$ cat src/rtl/rand_range_sampler_pkg.sv
// rand_pkg: shared widths, defaults and FSM encoding for the range sampler
package rand_pkg;
   localparam int RAND_W = 16;
   localparam int K_W = 5;
   localparam int DEF_MAX_TRIES = 8;
   typedef enum logic {ST_IDLE, ST_SAMPLE} state_t;
endpackage

$ cat src/rtl/rand_range_sampler_if.sv
// rand_range_sampler_if: request/result bundle between a client and the sampler
interface rand_range_sampler_if
   import rand_pkg::*;
#(
   parameter int WIDTH = RAND_W
);
   logic [WIDTH-1:0] rand_in;
   logic             request;
   logic [WIDTH-1:0] bound;
   logic [WIDTH-1:0] value;
   logic             valid;
   logic             busy;
   logic             error;
   modport master (output rand_in, request, bound, input value, valid, busy, error);
   modport slave  (input rand_in, request, bound, output value, valid, busy, error);
endinterface

$ cat src/rtl/rand_range_sampler_range_width_calc.sv
// range_width_calc: k = number of bits needed to represent bound-1
module range_width_calc
   import rand_pkg::*;
#(
   parameter int WIDTH = RAND_W
) (
   input  logic [WIDTH-1:0] bound,
   output logic [K_W-1:0]   k
);
   logic [WIDTH-1:0] nm1;
   // priority encode the highest set bit of bound-1; bound=1 yields k=0
   always_comb begin
      nm1 = bound - WIDTH'(1);
      k = '0;
      for (int i = 0; i < WIDTH; i++)
         if (nm1[i]) k = K_W'(i + 1);
   end
endmodule

$ cat src/rtl/rand_range_sampler.sv
// rand_range_sampler: unbiased [0, bound) integers from a PRNG word via mask rejection
module rand_range_sampler
   import rand_pkg::*;
#(
   parameter int WIDTH = RAND_W,
   parameter int MAX_TRIES = DEF_MAX_TRIES
) (
   input  logic clk,
   input  logic rst_n,
   rand_range_sampler_if.slave bus
);
   state_t           state, state_nx;
   logic [WIDTH-1:0] bound_reg, bound_nx;
   logic [K_W-1:0]   k_reg, k_nx, k_calc;
   logic [7:0]       try_cnt, try_nx;
   logic [WIDTH-1:0] value, value_nx;
   logic             valid, valid_nx;
   logic             error, error_nx;
   logic [K_W-1:0]   sh;
   logic [WIDTH-1:0] cand;

   range_width_calc #(.WIDTH(WIDTH)) u_kcalc (.bound(bus.bound), .k(k_calc));

   // keep the high bits of the PRNG word since LCG low bits are weak
   always_comb begin
      sh = K_W'(WIDTH) - k_reg;
      cand = (k_reg == '0) ? '0 : bus.rand_in >> sh;
   end

   // next-state: accept in IDLE, one rejection attempt per cycle in SAMPLE
   always_comb begin
      state_nx = state;
      bound_nx = bound_reg;
      k_nx = k_reg;
      try_nx = try_cnt;
      value_nx = value;
      valid_nx = 1'b0;
      error_nx = 1'b0;
      if (state == ST_IDLE) begin
         if (bus.request && bus.bound == '0) error_nx = 1'b1;
         else if (bus.request) begin
            bound_nx = bus.bound;
            k_nx = k_calc;
            try_nx = '0;
            state_nx = ST_SAMPLE;
         end
      end else if (cand < bound_reg) begin
         value_nx = cand;
         valid_nx = 1'b1;
         state_nx = ST_IDLE;
      end else if (try_cnt == 8'(MAX_TRIES - 1)) begin
         // cand < 2^k < 2*bound, so one subtraction lands in range
         value_nx = cand - bound_reg;
         valid_nx = 1'b1;
         state_nx = ST_IDLE;
      end else try_nx = try_cnt + 8'd1;
   end

   // state and result registers, cleared asynchronously
   always_ff @(posedge clk or negedge rst_n) begin
      if (!rst_n) begin
         state <= ST_IDLE;
         bound_reg <= '0;
         k_reg <= '0;
         try_cnt <= '0;
         value <= '0;
         valid <= 1'b0;
         error <= 1'b0;
      end else begin
         state <= state_nx;
         bound_reg <= bound_nx;
         k_reg <= k_nx;
         try_cnt <= try_nx;
         value <= value_nx;
         valid <= valid_nx;
         error <= error_nx;
      end
   end

   assign bus.value = value;
   assign bus.valid = valid;
   assign bus.error = error;
   assign bus.busy = (state == ST_SAMPLE);
endmodule

$ cat src/flat_wrapper.sv
// flat-port wrapper written by rule: the top's interface ports become plain ports
module rand_range_sampler_flat import rand_pkg::*;
#(
   parameter int WIDTH = RAND_W,
   parameter int MAX_TRIES = DEF_MAX_TRIES
)
  (clk, rst_n, bus_rand_in, bus_request, bus_bound, bus_value, bus_valid, bus_busy, bus_error);
  rand_range_sampler_if #(.WIDTH(WIDTH)) bus_i ();
  input  logic clk;
  input  logic rst_n;
  input wire logic [$bits(bus_i.rand_in)-1:0] bus_rand_in;
  input wire logic [$bits(bus_i.request)-1:0] bus_request;
  input wire logic [$bits(bus_i.bound)-1:0] bus_bound;
  output wire logic [$bits(bus_i.value)-1:0] bus_value;
  output wire logic [$bits(bus_i.valid)-1:0] bus_valid;
  output wire logic [$bits(bus_i.busy)-1:0] bus_busy;
  output wire logic [$bits(bus_i.error)-1:0] bus_error;
  assign bus_i.rand_in = bus_rand_in;
  assign bus_i.request = bus_request;
  assign bus_i.bound = bus_bound;
  assign bus_value = bus_i.value;
  assign bus_valid = bus_i.valid;
  assign bus_busy = bus_i.busy;
  assign bus_error = bus_i.error;
  rand_range_sampler #(.WIDTH(WIDTH), .MAX_TRIES(MAX_TRIES)) u_core (.clk(clk), .rst_n(rst_n), .bus(bus_i));
endmodule
$ cat config.mk
export PLATFORM = asap7
export DESIGN_NAME = rand_range_sampler_flat
export DESIGN_NICKNAME = d
export VERILOG_FILES = /design/src/rtl/rand_range_sampler_pkg.sv /design/src/rtl/rand_range_sampler_if.sv /design/src/rtl/rand_range_sampler_range_width_calc.sv /design/src/rtl/rand_range_sampler.sv /design/src/flat_wrapper.sv
export SDC_FILE = /design/constraint.sdc
export NUM_CORES = 1
export LEC_CHECK = 0
export BUFFER_PORTS_ARGS = -buffer_cell BUFx2_ASAP7_75t_R
export CORE_ASPECT_RATIO = 0.7
export CORE_MARGIN = 1
export CORE_UTILIZATION = 60
export CORNER = BC
export CTS_CLUSTER_SIZE = 10
export DETAILED_ROUTE_END_ITERATION = 10
export GPL_ROUTABILITY_DRIVEN = 0
export GPL_TIMING_DRIVEN = 0
export PLACE_DENSITY = 0.82
export SETUP_SLACK_MARGIN = 20.0
export SYNTH_ARGS = -nofsm -noshare
export SYNTH_HDL_FRONTEND = slang
export SYNTH_SLANG_ARGS = --single-unit
$ cat constraint.sdc
# times in ps, capacitances in fF
create_clock -name clk -period 1220 [get_ports clk]
set_input_delay 183 -clock clk [delete_from_list [all_inputs] [get_ports clk]]
set_output_delay 183 -clock clk [all_outputs]
set_load 1 [all_outputs]
$ cat asap7_excerpts/config.mk
# Some lines of asap7/config.mk
# A value set with ?= is a default, which the design's own settings replace.
export DONT_USE_CELLS          = *x1p*_ASAP7* *xp*_ASAP7*
export DONT_USE_CELLS          += SDF* ICG*
export IO_PLACER_H             ?= M4
export IO_PLACER_V             ?= M5
export PLACE_DENSITY ?= 0.60
export MIN_ROUTING_LAYER       ?= M2
export MIN_CLK_ROUTING_LAYER   ?= M4
export MAX_ROUTING_LAYER       ?= M7
$ cat asap7_excerpts/tech.lef
# Some lines of asap7/lef/asap7_tech_1x_201209.lef
LAYER M1
  TYPE ROUTING ;
  DIRECTION VERTICAL ;
  PITCH 0.036 ;
  WIDTH 0.018 ;
END M1
LAYER M2
  TYPE ROUTING ;
  DIRECTION HORIZONTAL ;
  WIDTH 0.018 ;
  PITCH 0.045 0.036 ;
END M2
LAYER M3
  TYPE ROUTING ;
  DIRECTION VERTICAL ;
  PITCH 0.036 ;
  WIDTH 0.018 ;
END M3
LAYER M4
  TYPE ROUTING ;
  DIRECTION HORIZONTAL ;
  PITCH 0.048 ;
  WIDTH 0.024 ;
END M4
LAYER M5
  TYPE ROUTING ;
  DIRECTION VERTICAL ;
  PITCH 0.048 ;
  WIDTH 0.024 ;
END M5
LAYER M6
  TYPE ROUTING ;
  DIRECTION HORIZONTAL ;
  PITCH 0.064 ;
  WIDTH 0.032 ;
END M6
LAYER M7
  TYPE ROUTING ;
  DIRECTION VERTICAL ;
  PITCH 0.064 ;
  WIDTH 0.032 ;
  TYPE ROUTING ;
  DIRECTION VERTICAL ;
END M7
# Some lines of asap7/lef/asap7sc7p5t_28_R_1x_220121a.lef
SITE asap7sc7p5t
  CLASS CORE ;
  SIZE 0.054 BY 0.270 ;
END asap7sc7p5t
$ cat asap7_excerpts/setRC.tcl
# Some lines of asap7/setRC.tcl
# kohm/um and fF/um, for estimates until the routed wires are extracted.
set_layer_rc -layer M2 -resistance 4.62311E-02 -capacitance 1.84542E-01
set_layer_rc -layer M3 -resistance 3.63251E-02 -capacitance 1.53955E-01
set_layer_rc -layer M4 -resistance 2.03083E-02 -capacitance 1.89434E-01
set_layer_rc -layer M5 -resistance 1.93005E-02 -capacitance 1.71593E-01
set_layer_rc -layer M6 -resistance 1.18619E-02 -capacitance 1.76146E-01
set_layer_rc -layer M7 -resistance 1.25311E-02 -capacitance 1.47030E-01
set_wire_rc -signal -resistance 3.23151E-02 -capacitance 1.73323E-01
set_wire_rc -clock -resistance 5.13971E-02 -capacitance 1.44549E-01
$ cat asap7_excerpts/cells.lib
/* Excerpt of the cell library that the flow read, with its values unchanged. It holds, for a
   selection of cell families, the type with the most total area after synthesis of run 1. It also
   covers part of the worst setup path after synthesis of run 1. Some of that path's arcs have their
   delay table, in full. Of an arc's conditions, only those that set its delay on the path are kept.
   Units and nominal conditions, the same in each file, are given once. Everything else is left out.
   */
/* asap7/lib/NLDM/asap7sc7p5t_AO_RVT_FF_nldm_211120.lib.gz */
library (asap7sc7p5t_AO_RVT_FF_nldm_211120) {
  delay_model : table_lookup;
  capacitive_load_unit (1,ff);
  leakage_power_unit : "1pW";
  time_unit : "1ps";
  voltage_unit : "1V";
  input_threshold_pct_fall : 50;
  input_threshold_pct_rise : 50;
  nom_temperature : 0;
  nom_voltage : 0.77;
  output_threshold_pct_fall : 50;
  output_threshold_pct_rise : 50;
  slew_lower_threshold_pct_fall : 10;
  slew_lower_threshold_pct_rise : 10;
  slew_upper_threshold_pct_fall : 90;
  slew_upper_threshold_pct_rise : 90;
  operating_conditions (PVT_0P77V_0C) {
    process : 1;
    temperature : 0;
    voltage : 0.77;
  }
  cell (AO21x1_ASAP7_75t_R) {
    area : 0.08748;
    leakage_power () {
      value : 82.0151;
    }
    pin (Y) {
      direction : output;
      function : "(A1 * A2) + (B)";
    }
    pin (A1) {
      direction : input;
      capacitance : 0.620008;
    }
    pin (A2) {
      direction : input;
      capacitance : 0.634173;
    }
    pin (B) {
      direction : input;
      capacitance : 0.634463;
    }
  }
}
/* asap7/lib/NLDM/asap7sc7p5t_INVBUF_RVT_FF_nldm_220122.lib.gz */
library (asap7sc7p5t_INVBUF_RVT_FF_nldm_211120) {
  lu_table_template (delay_template_7x7_x1) {
    variable_1 : input_net_transition;
    variable_2 : total_output_net_capacitance;
  }
  cell (BUFx6f_ASAP7_75t_R) {
    area : 0.1458;
    pin (Y) {
      direction : output;
      function : "A";
      timing () {
        related_pin : "A";
        timing_sense : positive_unate;
        timing_type : combinational;
        cell_rise (delay_template_7x7_x1) {
          index_1 ("5, 10, 20, 40, 80, 160, 320");
          index_2 ("2.88, 5.76, 11.52, 23.04, 46.08, 92.16, 184.32");
          values ( \
            "11.1796, 12.8783, 15.8158, 21.211, 31.6714, 52.4367, 93.878", \
            "12.7552, 14.4453, 17.3573, 22.7503, 33.1754, 54.0266, 95.4381", \
            "15.2904, 17.0001, 19.9247, 25.3504, 35.7968, 56.5456, 97.9057", \
            "18.7636, 20.5212, 23.5191, 28.9429, 39.4394, 60.216, 101.649", \
            "23.2679, 25.1298, 28.2278, 33.6601, 44.03, 64.9119, 106.453", \
            "28.7549, 30.8306, 34.1025, 39.6278, 50.11, 70.8639, 112.367", \
            "34.8474, 37.2272, 40.9109, 46.8083, 57.3144, 77.7961, 119.399" \
          );
        }
      }
    }
    pin (A) {
      direction : input;
      capacitance : 1.33316;
    }
  }
}
/* asap7/lib/NLDM/asap7sc7p5t_SIMPLE_RVT_FF_nldm_211120.lib.gz */
library (asap7sc7p5t_SIMPLE_RVT_FF_nldm_250407) {
  lu_table_template (delay_template_7x7) {
    variable_1 : input_net_transition;
    variable_2 : total_output_net_capacitance;
  }
  cell (MAJx2_ASAP7_75t_R) {
    area : 0.13122;
    pin (Y) {
      direction : output;
      function : "(A * B) + (A * C) + (B * C)";
      timing () {
        related_pin : "B";
        timing_sense : positive_unate;
        timing_type : combinational;
        when : "(!A * C)";
        cell_rise (delay_template_7x7) {
          index_1 ("5, 10, 20, 40, 80, 160, 320");
          index_2 ("1.44, 2.88, 5.76, 11.52, 23.04, 46.08, 92.16");
          values ( \
            "18.4151, 21.0057, 25.4381, 33.4338, 48.8106, 79.2825, 140.053", \
            "19.7697, 22.3557, 26.7873, 34.7849, 50.1669, 80.6347, 141.415", \
            "22.6044, 25.1726, 29.6004, 37.6025, 52.986, 83.4683, 144.23", \
            "26.9284, 29.5589, 34.0505, 42.1241, 57.5269, 88.0102, 148.794", \
            "32.6489, 35.3141, 39.7892, 47.8875, 63.4677, 94.0268, 154.829", \
            "40.0747, 42.9551, 47.5503, 55.6158, 71.0618, 101.666, 162.708", \
            "49.511, 52.7418, 57.6119, 65.8247, 81.1792, 111.683, 172.796" \
          );
        }
      }
    }
    pin (A) {
      direction : input;
      capacitance : 0.660089;
    }
    pin (B) {
      direction : input;
      capacitance : 1.2507;
    }
    pin (C) {
      direction : input;
      capacitance : 1.07706;
    }
  }
  cell (OR3x1_ASAP7_75t_R) {
    area : 0.08748;
    cell_leakage_power : 72.8067;
    leakage_power () {
      value : 72.8067;
    }
    pin (Y) {
      direction : output;
      function : "(A) + (B) + (C)";
    }
    pin (A) {
      direction : input;
      capacitance : 0.653695;
    }
    pin (B) {
      direction : input;
      capacitance : 0.613187;
    }
    pin (C) {
      direction : input;
      capacitance : 0.646268;
    }
  }
  cell (XNOR2x2_ASAP7_75t_R) {
    area : 0.16038;
    cell_leakage_power : 154.365;
    leakage_power () {
      value : 154.365;
    }
    pin (Y) {
      direction : output;
      function : "(A * B) + (!A * !B)";
    }
    pin (A) {
      direction : input;
      capacitance : 1.08224;
    }
    pin (B) {
      direction : input;
      capacitance : 1.01434;
    }
  }
}
/* asap7/lib/NLDM/asap7sc7p5t_SEQ_RVT_FF_nldm_220123.lib */
library (asap7sc7p5t_SEQ_RVT_FF_nldm_220123) {
  cell (DFFASRHQNx1_ASAP7_75t_R) {
    area : 0.37908;
    leakage_power () {
      value : 190.671;
    }
    pin (QN) {
      direction : output;
      function : "IQN";
    }
    pin (CLK) {
      direction : input;
      capacitance : 0.503152;
    }
    pin (D) {
      direction : input;
      capacitance : 0.623429;
    }
    pin (RESETN) {
      direction : input;
      capacitance : 0.802909;
    }
    pin (SETN) {
      direction : input;
      capacitance : 1.16446;
    }
    ff (IQN,IQNN) {
      clear : "!SETN";
      clocked_on : "CLK";
      next_state : "!D";
      preset : "!RESETN";
    }
  }
}
[Word-level counts from Yosys, hierarchy flattened]
Index checks and enable logic that the tools add are counted.
Word-level totals
  logic and storage cells: 61
  input bits: 35
  output and inout port bits: 19
  register bits after elaboration: 48
Cells by class
  shift operators: 1
  reductions and logical operators: 8
  bitwise gates (word level): 2
  muxes and demuxes: 34
  eq/ne operators: 4
  add/subtract/negate cells: 4
  $lt $le $gt $ge: 1
Operators with widths (number)
  $mux 5: 15
  $mux 16: 3
  $mux 8: 5
  $logic_not 16->1: 1
  $lt 16x16->1: 1
  $shr 16x5->16: 1
  $sub 16x1->16 const B: 1
  $sub 16x16->16: 1
  $mux 1: 11
  $add 8x1->8 const B: 1
  $eq 8x3->1 const B: 1
  $logic_not 5->1: 1
  $sub 5x5->5 const A: 1
  $ne 2x2->1 const B: 2
  $reduce_and 4->1: 1
  $reduce_bool 2->1: 2
  $reduce_and 3->1: 1
  $ne 2x1->1 const B: 1
  $not 1->1: 2
  $reduce_and 2->1: 1
  $logic_and 1x1->1: 1

[Depth between registers and ports, before layout]
Gate-level depths: netlist of run 1.
  depth after elaboration: 17
  depth in mapped cells: 17
  gate-level depth less buffers: 14

[Modules after synthesis]
Synthesis of run 1 repeated with hierarchy kept, for this count alone.
Second synthesis, totals
  cells, all modules: 556
  area, all modules: 70.742 um2
By module, submodules not included
  rand_range_sampler: cells each 485, instances 1, area each 63.831 um2, sequential area each 18.196 um2
  range_width_calc: cells each 71, instances 1, area each 6.911 um2, sequential area each 0.000 um2

[Worst setup path before layout of run 1]
Ideal clock, no wire load.
  path type: input -> register
  from: input port bus_rand_in[15]
  to: register u_core.value[9], in the netlist u_core.bus.value[9]
  path buffers: 2
  library setup time: 14.9 ps
  slack: 697.7 ps
  data required time: 1205.1 ps
  arrival: 507.4 ps
  stages on the path: 15
  path through: BUFx2 INVx1 OA21x2 OA211x2 OR3x1 AND2x2 FAx1 MAJx2 MAJx2 AND3x2 OA211x2 OR3x2 BUFx6f AO211x2 AND5x2
Between the ends
  cells in the longest elaborated chain, start to end: 5
  elaborated cells between the ends (all ways): 8
  classes of those cells: add/sub (1); order compare (1); shift (1); mux (3); reduce/logical (2)
RTL lines
  start: declaration: RTL line flat_wrapper.sv:11  | input wire logic [$bits(bus_i.rand_in)-1:0] bus_rand_in;
  $shr 16x5->16 (*): RTL line rand_range_sampler.sv:27  | cand = (k_reg == '0) ? '0 : bus.rand_in >> sh;
  $mux 16 (*): RTL line rand_range_sampler.sv:27
  $sub 16x16->16 or $lt 16x16->1 (tied branches): RTL line rand_range_sampler.sv:53, rand_range_sampler.sv:47
  $mux 16 or $reduce_bool 2->1 (tied branches)
  $mux 16 or $reduce_and 2->1 (tied branches)
  end signal: assignment: RTL line rand_range_sampler.sv:74  | value <= value_nx;
  end: declaration: RTL line rand_range_sampler.sv:16  | logic [WIDTH-1:0] value, value_nx;
Mark *: on every way between the ends. The rest lies on a longest branch, timed or not. The select of a mux whose other input is x is not followed.
A chain may end at the register's enable or synchronous reset.

[Worst setup path in the final report of run 1]
  from: input port bus_rand_in[15]
  to: register u_core.value[13], in the netlist u_core.bus.value[13]
Same word-level chain as after synthesis.

[Use of the excerpt's cells after synthesis of run 1]
Instances and area
  DFFASRHQNx1: number 48, area of all instances 18.196 um2
  AO21x1: number 52, area of all instances 4.549 um2
  XNOR2x2: number 26, area of all instances 4.170 um2
  OR3x1: number 42, area of all instances 3.674 um2
  MAJx2: number 9, area of all instances 1.181 um2
  BUFx6f: number 5, area of all instances 0.729 um2
  other types (48): number 435, area of all instances 45.490 um2
  total: number 617, area of all instances 77.988 um2

[Cell delays on the worst setup path before layout of run 1]
Ideal clock, no wire load.
Start of the path
  path type: input -> register
  arrival at the input port: 183.0 ps
Arcs
  BUFx2: timing arc A -> Y, transitions rise -> rise, input transition 0.0 ps, fanout 8, output load 5.88 fF, arc delay 17.9 ps
  INVx1: timing arc A -> Y, transitions rise -> fall, input transition 20.3 ps, fanout 3, output load 1.87 fF, arc delay 11.5 ps
  OA21x2: timing arc A2 -> Y, transitions fall -> fall, input transition 14.0 ps, fanout 2, output load 1.65 fF, arc delay 19.9 ps
  OA211x2: timing arc A2 -> Y, transitions fall -> fall, input transition 8.7 ps, fanout 2, output load 2.00 fF, arc delay 24.3 ps
  OR3x1: timing arc C -> Y, transitions fall -> fall, input transition 12.7 ps, fanout 3, output load 1.67 fF, arc delay 24.3 ps
  AND2x2: timing arc B -> Y, transitions fall -> fall, input transition 13.3 ps, fanout 2, output load 2.90 fF, arc delay 18.9 ps
  FAx1: timing arc B -> CON, transitions fall -> rise, input transition 10.8 ps, fanout 2, output load 2.25 fF, arc delay 24.7 ps
  MAJx2: timing arc B -> Y, transitions rise -> rise, input transition 41.8 ps, fanout 1, output load 1.07 fF, arc delay 26.5 ps
  MAJx2: timing arc C -> Y, transitions rise -> rise, input transition 8.6 ps, fanout 3, output load 2.25 fF, arc delay 19.4 ps
  AND3x2: timing arc B -> Y, transitions rise -> rise, input transition 11.9 ps, fanout 7, output load 5.37 fF, arc delay 29.0 ps
  OA211x2: timing arc A1 -> Y, transitions rise -> rise, input transition 22.0 ps, fanout 4, output load 3.05 fF, arc delay 27.1 ps
  OR3x2: timing arc B -> Y, transitions rise -> rise, input transition 15.1 ps, fanout 4, output load 3.85 fF, arc delay 18.5 ps
  BUFx6f: timing arc A -> Y, transitions rise -> rise, input transition 14.3 ps, fanout 10, output load 8.43 fF, arc delay 16.9 ps
  AO211x2: timing arc C -> Y, transitions rise -> rise, input transition 11.9 ps, fanout 1, output load 1.04 fF, arc delay 17.2 ps
  AND5x2: timing arc D -> Y, transitions rise -> rise, input transition 8.4 ps, fanout 1, output load 0.62 fF, arc delay 28.3 ps
At the end point
  arrival: 507.4 ps
  data required time: 1205.1 ps
  slack: 697.7 ps

==> results of run 1 <==
cells by family (layout without fill, tap and decap cells):
logic type	after synthesis	in the layout	share of synthesized area, %
AND/OR/NAND/NOR	231	231	28.90
AO/OA/AOI/OAI	196	196	31.71
buffers and inverters	99	158	7.628
flip-flops	48	48	23.33
XOR/XNOR	32	32	6.599
adder cells (fa/ha/maj)	10	10	1.776
other	1	48	0.05609
layout make-up:
| class | instances | area share, % |
|---|---|---|
| Buffer | 29 | 3.286 |
| Clock inverter | 2 | 0.1685 |
| Sequential cell | 48 | 21.03 |
| Timing Repair Buffer | 52 | 4.381 |
| Tap cell | 70 | 2.359 |
| Tie cell | 48 | 2.426 |
| Clock buffer | 5 | 0.5897 |
| Multi-Input combinational cell | 469 | 62.17 |
| Inverter | 70 | 3.589 |
worst register-to-register path, stage delays in order (launching register included):
cell and delay, ps:
DFFASRHQNx1 45, BUFx6f 19, INVx1 17, XNOR2x2 39, BUFx3 29, AO32x1 30
OR3x1 29, AND2x2 23, FAx1 26, MAJx2 27, MAJx2 21, AND3x2 32
OAI21x1 26, NAND2x1 21, BUFx2 28, OR3x1 19, AND4x2 25
stage by stage:
| stage | total power [W] | area (µm²) |
|---|---|---|
| 3_5_place_dp | 0.0004286 | 85.88 |
| 6_report | 0.0004614 | 86.53 |
| 2_1_floorplan | 0.0003830 | 80.04 |
| 3_3_place_gp | 0.0004238 | 85.88 |
| 5_1_grt | 0.0004761 | 86.53 |
| 4_1_cts | 0.0004588 | 86.53 |
synthesized netlist by cell type, types with 2 or more instances:
| cell type | number |
|---|---|
| OR2x2 | 16 |
| OA22x2 | 3 |
| AO31x2 | 4 |
| AO21x1 | 52 |
| BUFx2 | 13 |
| AO22x1 | 2 |
| MAJx2 | 9 |
| AO32x1 | 6 |
| INVx1 | 67 |
| AOI211x1 | 9 |
| NOR2x1 | 33 |
| XOR2x2 | 5 |
| BUFx6f | 5 |
| AO211x2 | 11 |
| OR5x1 | 5 |
| AND2x2 | 34 |
| OA33x2 | 2 |
| OA21x2 | 26 |
| OR3x2 | 2 |
| BUFx3 | 9 |
| AO21x2 | 3 |
| AND2x4 | 2 |
| AO221x1 | 6 |
| OA31x2 | 7 |
| OAI22x1 | 3 |
| INVx2 | 3 |
| XNOR2x2 | 26 |
| AND4x1 | 8 |
| OAI21x1 | 20 |
| NOR3x1 | 9 |
| OA211x2 | 30 |
| AOI22x1 | 2 |
| AND3x1 | 21 |
| AND4x2 | 5 |
| DFFASRHQNx1 | 48 |
| OR3x1 | 42 |
| NAND2x1 | 29 |
| AND5x1 | 4 |
| AOI21x1 | 5 |
| NAND3x1 | 8 |
| OR4x1 | 10 |
layer usage:
metal  GRT usage, %  part of all wire [%]  wire length [µm]  up-vias
M7                0                     0                 0        -
M2            28.32                    36               619     3420
M1                -                     -                 -     2387
M6                0                 0.058                 1        0
M5            1.394                   1.6                27        2
M3            21.14                    45               774      523
M4            5.746                    18               305       39
power groups by stage:
stage / Combinational (W) / Sequential (W) / Clock (W)
6_report: 0.000340 / 0.0000911 / 0.0000307
5_1_grt: 0.000351 / 0.0000923 / 0.0000323
4_1_cts: 0.000337 / 0.0000911 / 0.0000310
3_5_place_dp: 0.000336 / 0.0000927 / 0
3_3_place_gp: 0.000332 / 0.0000922 / 0
2_1_floorplan: 0.000293 / 0.0000901 / 0
worst max-delay path by stage:
| stage | cells after the start | end | startpoint |
|---|---|---|---|
| finish | 15 | u_core.bus.value[13]$_DFFE_PN0P_ | bus_rand_in[15] |
| global route | 15 | u_core.bus.value[13]$_DFFE_PN0P_ | bus_rand_in[15] |
| CTS | 15 | u_core.bus.value[13]$_DFFE_PN0P_ | bus_rand_in[15] |
| detailed placement | 15 | u_core.bus.value[13]$_DFFE_PN0P_ | bus_rand_in[15] |
| global placement | 15 | u_core.bus.value[9]$_DFFE_PN0P_ | bus_rand_in[15] |
| floorplan | 15 | u_core.bus.value[9]$_DFFE_PN0P_ | bus_rand_in[15] |
placed cells by master (no fill, tap or decap), types with 16 or more instances in the layout:
cell type	n
INVx1	67
BUFx2	65
AO21x1	52
DFFASRHQNx1	48
TIEHIx1	48
OR3x1	42
AND2x2	34
NOR2x1	33
OA211x2	30
NAND2x1	29
XNOR2x2	26
OA21x2	26
AND3x1	21
OAI21x1	20
OR2x2	16
==> summary.md, run 1 <==
| Metric | Value |
|---|---|
| Outcome | complete, no violations |
| Fin Hold WS | 44.15 ps |
| Routed wire length | ~1700 µm |
| Final Hold Vio Count | 0 |
| Number of I/O port buffers | 52 |
| Core area | 128.1 µm² |
| Sequential area share after synthesis | 23.33% |
| Post-synth top area share | 23.33% |
| Worst-margin pin slew | approximately 170 ps |
| Pre-CTS WS | slightly below 700 ps |
| Sequential standard cell area | 18.20 µm² |
| Die area | around 180 µm² |
| Hold Crit Start | u_core.bus.value[7]$_DFFE_PN0P_ |
| Slew Viols, Final | 0 |
| Setup TNS | 0 ps |
| Drt first pass iters | 4 |
| Rows | 35 |
| Setup repair bufs after CTS | 0 |
| HPWL after detailed placement | 1412 µm |
| Total of max-cap violations | 0 |
| Via density | between 8 and 9 |
| Cell taking the most area after synthesis | DFFASRHQNx1 |
| Syn Area/Cell | 0.1264 µm² |
| Detailed Route Iter0 Violations | 205 |
| Total CTS buffers | 5 |
| Util after Layout | 67.56% |
| Final setup fails | 0 |
| Pleak | 50.78 nW |
| Max-slew headroom | 46.44% |
| Comb power frac | 73.6% |
| Die width | approximately 16 µm |
| Antenna-violating nets left | 0 |
| Psw | 0.0002123 W |
| Number of H-tree levels | 2 |
| Tmin final | 508.7 ps |
| Clk Latency, worst-skew pair | 44 ps |
| Async set or reset register ratio after synthesis | 100.0% |
| WP data arrival | 540 ps |
| Clk pwr share | 6.6% |
| Top cells by area, synth | DFFASRHQNx1, AO21x1, XNOR2x2 |
| DP Cell Count | roughly 800 |
| Vias in the first global route | about 5700 |
| Pint | 0.0002490 W |
| Layout net count | ~760 |
| Reg power frac | 19.7% |
| Clock Path Buffers | 2 |
| FILL cells | 714 |
| Worst Path Buf+Inv | 3 |
| CTS resizes | 0 |
| Worst Hold Class | reg -> reg |
| CP Max Fanout | 10 |
| Clock Sinks | 48 |
| Worst R2R End | u_core.bus.value[13]$_DFFE_PN0P_ |
| Worst setup margin | 711.3 ps |
| Max Clock Freq | 1966 MHz |
| Global Route Usage Sum | approximately 12% |
| Setup CP Type | in -> reg |
| # hold bufs at CTS | 0 |
| Startpoint Class | primary input |
| Initial Util | 60.89% |
| Share of cells above drive strength 1 | 39.14% |
| Via count | roughly 6400 |
| Clock-pin slew on the worst setup and hold paths | 20 ps |
| Congestion Overflow GR | 0 |
| Diode count | 0 |
| Critical path endpoint category | flip-flop |
| DIE HEIGHT | 11.54 µm |
| Clk root buf | BUFx4 |
| Synth warn | 1 |
| Switch share | 46.02% |
| DRC Markers | 0 |
| R2r setup slk | 751 ps |
| IO Count | 54 |
| Ys flop type | DFFASRHQNx1 |
| P per Cell Area | approximately 5300 nW/µm² |
| Peak supply drop | 1.298 mV |
| WHS Endpoint | u_core.bus.value[7]$_DFFE_PN0P_ |
| CP Data Required Time | roughly 1300 ps |
| Crit path cell chain | BUFx2, INVx1, OA21x2, OA211x2, OR3x1, AND2x2, FAx1, MAJx2, MAJx2, AND3x2, OAI21x1, NAND2x1, BUFx2, OR3x1, AND4x2 |
| Largest net degree at the start of global routing | 49 |
| Hold path depth | 1 |
| Multi-input gate area | 53.80 µm² |
| Synth-to-layout area growth | 10.96% |
| Slowest CP cell | AND3x2 |
| Area of the mapped netlist | 77.99 µm² |
| Final Cycle Share | about two fifths |
| Routed length per instance | 2.178 µm |
| Count of state elements after synthesis | 48 |
| RSZ-0062 raised after global routing | false |
| Non-Filler Instances | 793 |
| Synthesized netlist cell count | 617 |
| Synth cell types | 54 |
| FF-to-FF Start | u_core.k_reg[2]$_DFFE_PN0P_ |
| Worst reg2reg path depth | 16 |
| CTS tree | done |
| First-pass GRT wire length | 2742 µm |
| Final Skew | 2.772 ps |
| CP delay by family, top | simple AND/OR/NAND/NOR gates |
| Slowest stage delay, CP | 31 ps |
Power figures use the tool's default switching activity.
==> inputs of run 2 (changes only) <==
- ABC_AREA: unset -> 1
- CORE_UTILIZATION: 60 -> 55
- PLACE_DENSITY: 0.82 -> 0.79
- clock period: 1220 -> 410 ps (I/O delays scaled with it)
==> summary.md, run 2 <==
| Metric | Value |
|---|---|
| Outcome | complete, no violations (unchanged) |
| Startpoint Class | flip-flop (was primary input) |
| Routed length per instance | 1.765 µm (was 2.178 µm) |
| Total CTS buffers | 5 (unchanged) |
| Most common cell after layout, fill and taps aside | NAND2x1 (was INVx1) |
| Via density | 6.716 (was 8.034) |
| DRC Markers | 0 (unchanged) |
| First-pass GRT wire length | 2531 µm (was 2742 µm) |
| Worst Hold Class | in -> reg (was reg -> reg) |
| Number of I/O port buffers | 53 (was 52) |
| Rows | 37 (was 35) |
| Number of H-tree levels | 2 (unchanged) |
| IO Count | 54 (unchanged) |
| Grt peak-use layer | M2 (unchanged) |
| Synth-to-layout area growth | 18.69% (was 10.96%) |
| Die area | 198.2 µm² (was 180.3 µm²) |
| # hold bufs at CTS | 0 (unchanged) |
| CTS tree | done (unchanged) |
| Diode count | 0 (unchanged) |
| Slew Viols, Final | 0 (unchanged) |
| Max-slew headroom | 39.23% (was 46.44%) |
| Final Hold Vio Count | 0 (unchanged) |
| Clk root buf | BUFx4 (unchanged) |
| Layout net count | 895 (was 759) |
| Area of the mapped netlist | 79.87 µm² (was 77.99 µm²) |
| Share of cells above drive strength 1 | 25.84% (was 39.14%) |
| Setup CP Type | reg -> reg (was in -> reg) |
| Crit path cell chain | BUFx6f, NAND2x2, XOR2x2, INVx4, BUFx12f, BUFx3, OAI21x1, INVx1, OAI21x1, XOR2x2, NAND2x1, NOR2x1, NAND2x1, AOI21x1, NOR2x2, OAI21x1, BUFx6f, NAND2x1, OAI21x1 (was BUFx2, INVx1, OA21x2, OA211x2, OR3x1, AND2x2, FAx1, MAJx2, MAJx2, AND3x2, OAI21x1, NAND2x1, BUFx2, OR3x1, AND4x2) |
| Critical path endpoint category | flip-flop (unchanged) |
| Syn Area/Cell | 0.1139 µm² (was 0.1264 µm²) |
| Cell taking the most area after synthesis | DFFASRHQNx1 (unchanged) |
| Final setup fails | 0 (unchanged) |
| Slowest stage delay, CP | 45 ps (was 31 ps) |
| DIE HEIGHT | 12.08 µm (was 11.54 µm) |
| Die width | 16.40 µm (was 15.63 µm) |
| Post-synth top cells | NAND2x1, INVx1, OAI21x1 (was INVx1, AO21x1, DFFASRHQNx1) |
| Drt first pass iters | 3 (was 4) |
| Initial Util | 55.66% (was 60.89%) |
| Sequential area share after synthesis | 22.78% (was 23.33%) |
| Via count | 6266 (was 6371) |
| Core area | 143.5 µm² (was 128.1 µm²) |
| Antenna-violating nets left | 0 (unchanged) |
| Tmin final | 383.2 ps |
| Ys flop type | DFFASRHQNx1 (unchanged) |
| Count of state elements after synthesis | 48 (unchanged) |
| Final Skew | 3.033 ps (was 2.772 ps) |
| Most frequent cells in the layout | NAND2x1, INVx1, OAI21x1, NOR2x1, AOI21x1 (was INVx1, BUFx2, AO21x1, DFFASRHQNx1, TIEHIx1) |
| Detailed Route Iter0 Violations | 76 (was 205) |
| Congestion Overflow GR | 0 (unchanged) |
| GR M2 Demand/Resource | 24.56% (was 28.32%) |
| GR Util M3 | 19.10% (was 21.14%) |
| Synthesized netlist cell count | 701 (was 617) |
| Async set or reset register ratio after synthesis | 100.0% (unchanged) |
| Slowest CP cell | DFFASRHQNx1 (was AND3x2) |
| Final Cycle Share | 93.47% |
| Vias in the first global route | 5554 (was 5652) |
| CP Max Fanout | 7 (was 10) |
| Max Clock Freq | 2610 MHz |
| Most frequent CP cell | OAI21x1 |
| Clock Sinks | 48 (unchanged) |
| GR Layer Usage M4 | 1.862% (was 5.746%) |
| Worst-margin pin slew | 194.5 ps (was 171.4 ps) |
| Largest net degree at the start of global routing | 49 (unchanged) |
| Synth warn | 1 (unchanged) |
| Setup TNS | 0 ps (unchanged) |
| CP Data Required Time | 442 ps (was 1252 ps) |
| Clock Path Buffers | 2 (unchanged) |
| Global Route Usage Sum | 9.702% (was 11.53%) |
| RSZ-0062 raised after global routing | true (was false) |
| Clk Latency, worst-skew pair | 45 ps (was 44 ps) |
| Post-synth top area share | 22.78% (was 23.33%) |
| Total of max-cap violations | 0 (unchanged) |
| Top cells by area, synth | DFFASRHQNx1, NAND2x1, OAI21x1 (was DFFASRHQNx1, AO21x1, XNOR2x2) |
| HPWL after detailed placement | 1302 µm (was 1412 µm) |
| Fin Hold WS | 28.02 ps (was 44.15 ps) |
| WP data arrival | 415 ps (was 540 ps) |
| Routed wire length | 1647 µm (was 1727 µm) |
| Clock-pin slew on the worst setup and hold paths | 21 ps (was 20 ps) |
| Top-count cell post-synth | NAND2x1 (was INVx1) |
| Synth cell types | 33 (was 54) |
## run 2: area by class of cell
type	count	area, µm²
plain buffers	22	2.989
clock buffers	6	0.6853
tie cells	48	2.100
well taps	74	2.158
clock inverters	1	0.1021
multi-input cells	511	54.63
flip-flops and latches	48	18.20
fillers	751	48.70
inverters	119	5.322
repair buffers	104	8.617
## run 2: metrics by stage
| stage | std cells | utilization [%] | instance area (µm²) | setup slack [ps] |
|---|---|---|---|---|
| floorplan | 748 | - | 81.93 | 34.55 |
| global placement | 875 | 61.29 | 87.95 | 4.742 |
| detailed placement | 875 | 61.29 | 87.95 | 0.01033 |
| CTS | 888 | 62.33 | 89.45 | 20.36 |
| global route | 933 | 66.06 | 94.80 | 13.18 |
| finish | 933 | 66.06 | 94.80 | 26.79 |
## run 2: what timing repair did
action | in CTS | in global routing
gates cloned | 0 | 6
gates resized for setup | 4 | 22
setup endpoints to repair | 24 | 25
setup buffers | 6 | 39
endpoints found under the hold margin | 0 | 0
pin swaps | 8 | 24
## run 2: final timing paths
| check | start | cells after the start | to | slack (ps) |
|---|---|---|---|---|
| max in group asynchronous | rst_n | 1 | u_core.bound_reg[2]$_DFFE_PN0P_ | 327 |
| setup / recovery | u_core.k_reg[0]$_DFFE_PN0P_ | 19 | u_core.bus.value[1]$_DFFE_PN0P_ | 27 |
| hold / removal | bus_bound[14] | 2 | u_core.bound_reg[14]$_DFFE_PN0P_ | 28 |
| setup reg to reg | u_core.k_reg[0]$_DFFE_PN0P_ | 19 | u_core.bus.value[1]$_DFFE_PN0P_ | 27 |
| min in group asynchronous | rst_n | 1 | u_core.bus.value[4]$_DFFE_PN0P_ | 29 |
| hold reg to reg | u_core.try_cnt[2]$_DFFE_PN0P_ | 1 | u_core.try_cnt[2]$_DFFE_PN0P_ | 38 |
## run 2: layer usage
metal / wire, µm / vias to the layer above
M2: 651 / 3395
M4: 179 / 37
M6: 0 / 0
M3: 781 / 364
M1: - / 2470
M5: 35 / 0
M7: 0 / -
## run 2: kinds of logic (layout without fill, tap and decap cells)
| group | Yosys count | count (layout) | synth area share (%) |
|---|---|---|---|
| AND/OR/NAND/NOR | 281 | 281 | 33.10 |
| buffers and inverters | 141 | 252 | 9.584 |
| XOR/XNOR | 35 | 35 | 7.028 |
| other | 1 | 48 | 0.05476 |
| adder cells (fa/ha/maj) | 2 | 2 | 0.4199 |
| AO/OA/AOI/OAI | 193 | 193 | 27.04 |
| flip-flops | 48 | 48 | 22.78 |
## run 2: critical path, delay by kind of cell, from the launching register on
kind	cells	cell delay, ps
buffers and inverters	6	98
AOI/OAI and AO/OA	5	77
and+or+nand+nor	6	74
xor gates and xnor gates	2	67
DFF	1	45
Power of run 2 is left out: the tool's default activity adds up to more than one toggle a clock period on the data nets, which glitch-free logic cannot reach.
==> inputs of run 3 (changes only) <==
- MAX_ROUTING_LAYER: unset -> M5
==> summary.md, run 3 (synthesis results as in run 2) <==
| Metric | Value |
|---|---|
| Die area | 198.2 µm² (unchanged) |
| Worst Hold Class | in -> reg (unchanged) |
| Critical path endpoint category | flip-flop (unchanged) |
| Initial Util | 55.66% (unchanged) |
| Final Cell Area | 93.90 µm² (was 94.80 µm²) |
| Startpoint Class | flip-flop (unchanged) |
| Routed wire length | 1611 µm (was 1647 µm) |
| Via density | 6.582 (was 6.716) |
| Congestion Overflow GR | 0 (unchanged) |
| Clock Path Buffers | 2 (unchanged) |
| Final Hold Vio Count | 0 (unchanged) |
| Area after DPL | 87.95 µm² (unchanged) |
| Worst-margin pin slew | 192.6 ps (was 194.5 ps) |
| WP data arrival | 413 ps (was 415 ps) |
| Detailed Route Iter0 Violations | 92 (was 76) |
| Synth-to-layout area growth | 17.56% (was 18.69%) |
| DRC Markers | 0 (unchanged) |
| Setup CP Type | reg -> reg (unchanged) |
| Share of cells above drive strength 1 | 24.88% (was 25.84%) |
| Most common cell after layout, fill and taps aside | NAND2x1 (unchanged) |
| IO Count | 54 (unchanged) |
| First-pass GRT wire length | 2538 µm (was 2531 µm) |
| HPWL after detailed placement | 1302 µm (unchanged) |
| Diode count | 0 (unchanged) |
| Antenna-violating nets left | 0 (unchanged) |
| Setup TNS | 0 ps (unchanged) |
| Rows | 37 (unchanged) |
| Clock-pin slew on the worst setup and hold paths | 21 ps (about the same) |
| DIE HEIGHT | 12.08 µm (unchanged) |
| Outcome | complete, no violations (unchanged) |
| CP Max Fanout | 7 (unchanged) |
| Final Skew | 3.223 ps (was 3.033 ps) |
| Total CTS buffers | 5 (unchanged) |
| Clock Sinks | 48 (unchanged) |
| CTS tree | done (unchanged) |
| Most frequent cells in the layout | NAND2x1, INVx1, OAI21x1, NOR2x1, AOI21x1 (unchanged) |
| Max Clock Freq | 2620 MHz (was 2610 MHz) |
| Clk Latency, worst-skew pair | 45 ps (about the same) |
| Clk root buf | BUFx4 (unchanged) |
| Number of I/O port buffers | 53 (unchanged) |
| Routed length per instance | 1.732 µm (was 1.765 µm) |
| Number of H-tree levels | 2 (unchanged) |
| Via count | 6121 (was 6266) |
| Vias in the first global route | 5533 (was 5554) |
| Final Cycle Share | 93.09% (was 93.47%) |
| RSZ-0062 raised after global routing | true (unchanged) |
| Layout net count | 892 (was 895) |
| Max-slew headroom | 39.82% (was 39.23%) |
| Total of max-cap violations | 0 (unchanged) |
| # hold bufs at CTS | 0 (unchanged) |
| Slew Viols, Final | 0 (unchanged) |
| Core area | 143.5 µm² (unchanged) |
| Die width | 16.40 µm (unchanged) |
| Global Route Usage Sum | 12.64% (was 9.702%) |
| Drt first pass iters | 4 (was 3) |
| CP Data Required Time | 442 ps (about the same) |
| Tmin final | 381.7 ps (was 383.2 ps) |
| Largest net degree at the start of global routing | 49 (unchanged) |
| Final setup fails | 0 (unchanged) |
==> run 3: cell types whose count changed in the layout (fill, tap and decap cells not counted), sizes merged <==
cell / delta
BUF: -3
==> run 3: repair_timing <==
action	4_1_cts	5_1_grt
endpoints found under the setup margin	24	25
pin swaps	8	19
cloned	0	4
resized for setup	4	13
setup buffers	6	38
==> run 3: layout make-up <==
cell class / instances / area, µm²
timing repair buffer: 101 / 8.121
tap: 74 / 2.158
clock buffer: 6 / 0.6853
sequential: 48 / 18.20
multi-input combinational: 511 / 54.27
buffer: 22 / 2.960
clock inverter: 1 / 0.1021
fill: 760 / 49.60
inverter: 119 / 5.307
tie: 48 / 2.100
==> run 3: worst paths after layout <==
check,startpoint,endpoint,slack (ps),cells past startpoint
worst min register to register,u_core.try_cnt[2]$_DFFE_PN0P_,u_core.try_cnt[2]$_DFFE_PN0P_,38,1
worst max register to register,u_core.k_reg[0]$_DFFE_PN0P_,u_core.bus.value[1]$_DFFE_PN0P_,28,19
min in group asynchronous,rst_n,u_core.bus.value[4]$_DFFE_PN0P_,30,1
worst max-delay path,u_core.k_reg[0]$_DFFE_PN0P_,u_core.bus.value[1]$_DFFE_PN0P_,28,19
worst min-delay path,bus_bound[14],u_core.bound_reg[14]$_DFFE_PN0P_,28,2
max in group asynchronous,rst_n,u_core.bound_reg[1]$_DFFE_PN0P_,327,1
==> run 3: per-stage QoR <==
step | setup WS [ps] | hold WS [ps] | cells | utilization [%]
5_1_grt | 13.53 | 27.26 | 930 | 65.43
2_1_floorplan | 34.55 | 36.98 | 748 | -
3_5_place_dp | -0.2179 | 38.29 | 875 | 61.29
3_3_place_gp | 4.532 | 38.19 | 875 | 61.29
4_1_cts | 20.13 | 27.98 | 888 | 62.33
6_report | 28.33 | 27.98 | 930 | 65.43
==> run 3: critical path, stage by stage (launching register included) <==
cell and delay, ps:
DFFASRHQNx1 45, BUFx6f 20, BUFx4 23, BUFx3 14
OAI21x1 12, NAND2x1 13, NOR2x1 14, INVx1 12
AO21x2 24, XOR2x2 27, INVx2 11, NAND2x2 10
OAI21x1 19, AOI21x1 17, INVx1 19, NOR2x2 19
OAI21x1 24, BUFx3 23, NAND2x1 9, OAI21x1 6
==> run 3: metal layers <==
layer	routed length, µm	share of wire, %	vias up	GRT usage, %
M7	0	0	-	-
M6	0	0	0	-
M5	30	1.9	0	1.610
M4	139	8.6	37	1.522
M3	781	48	301	19.20
M2	660	41	3318	24.91
M1	-	-	2465	-
Power of run 3 is left out for the same reason.
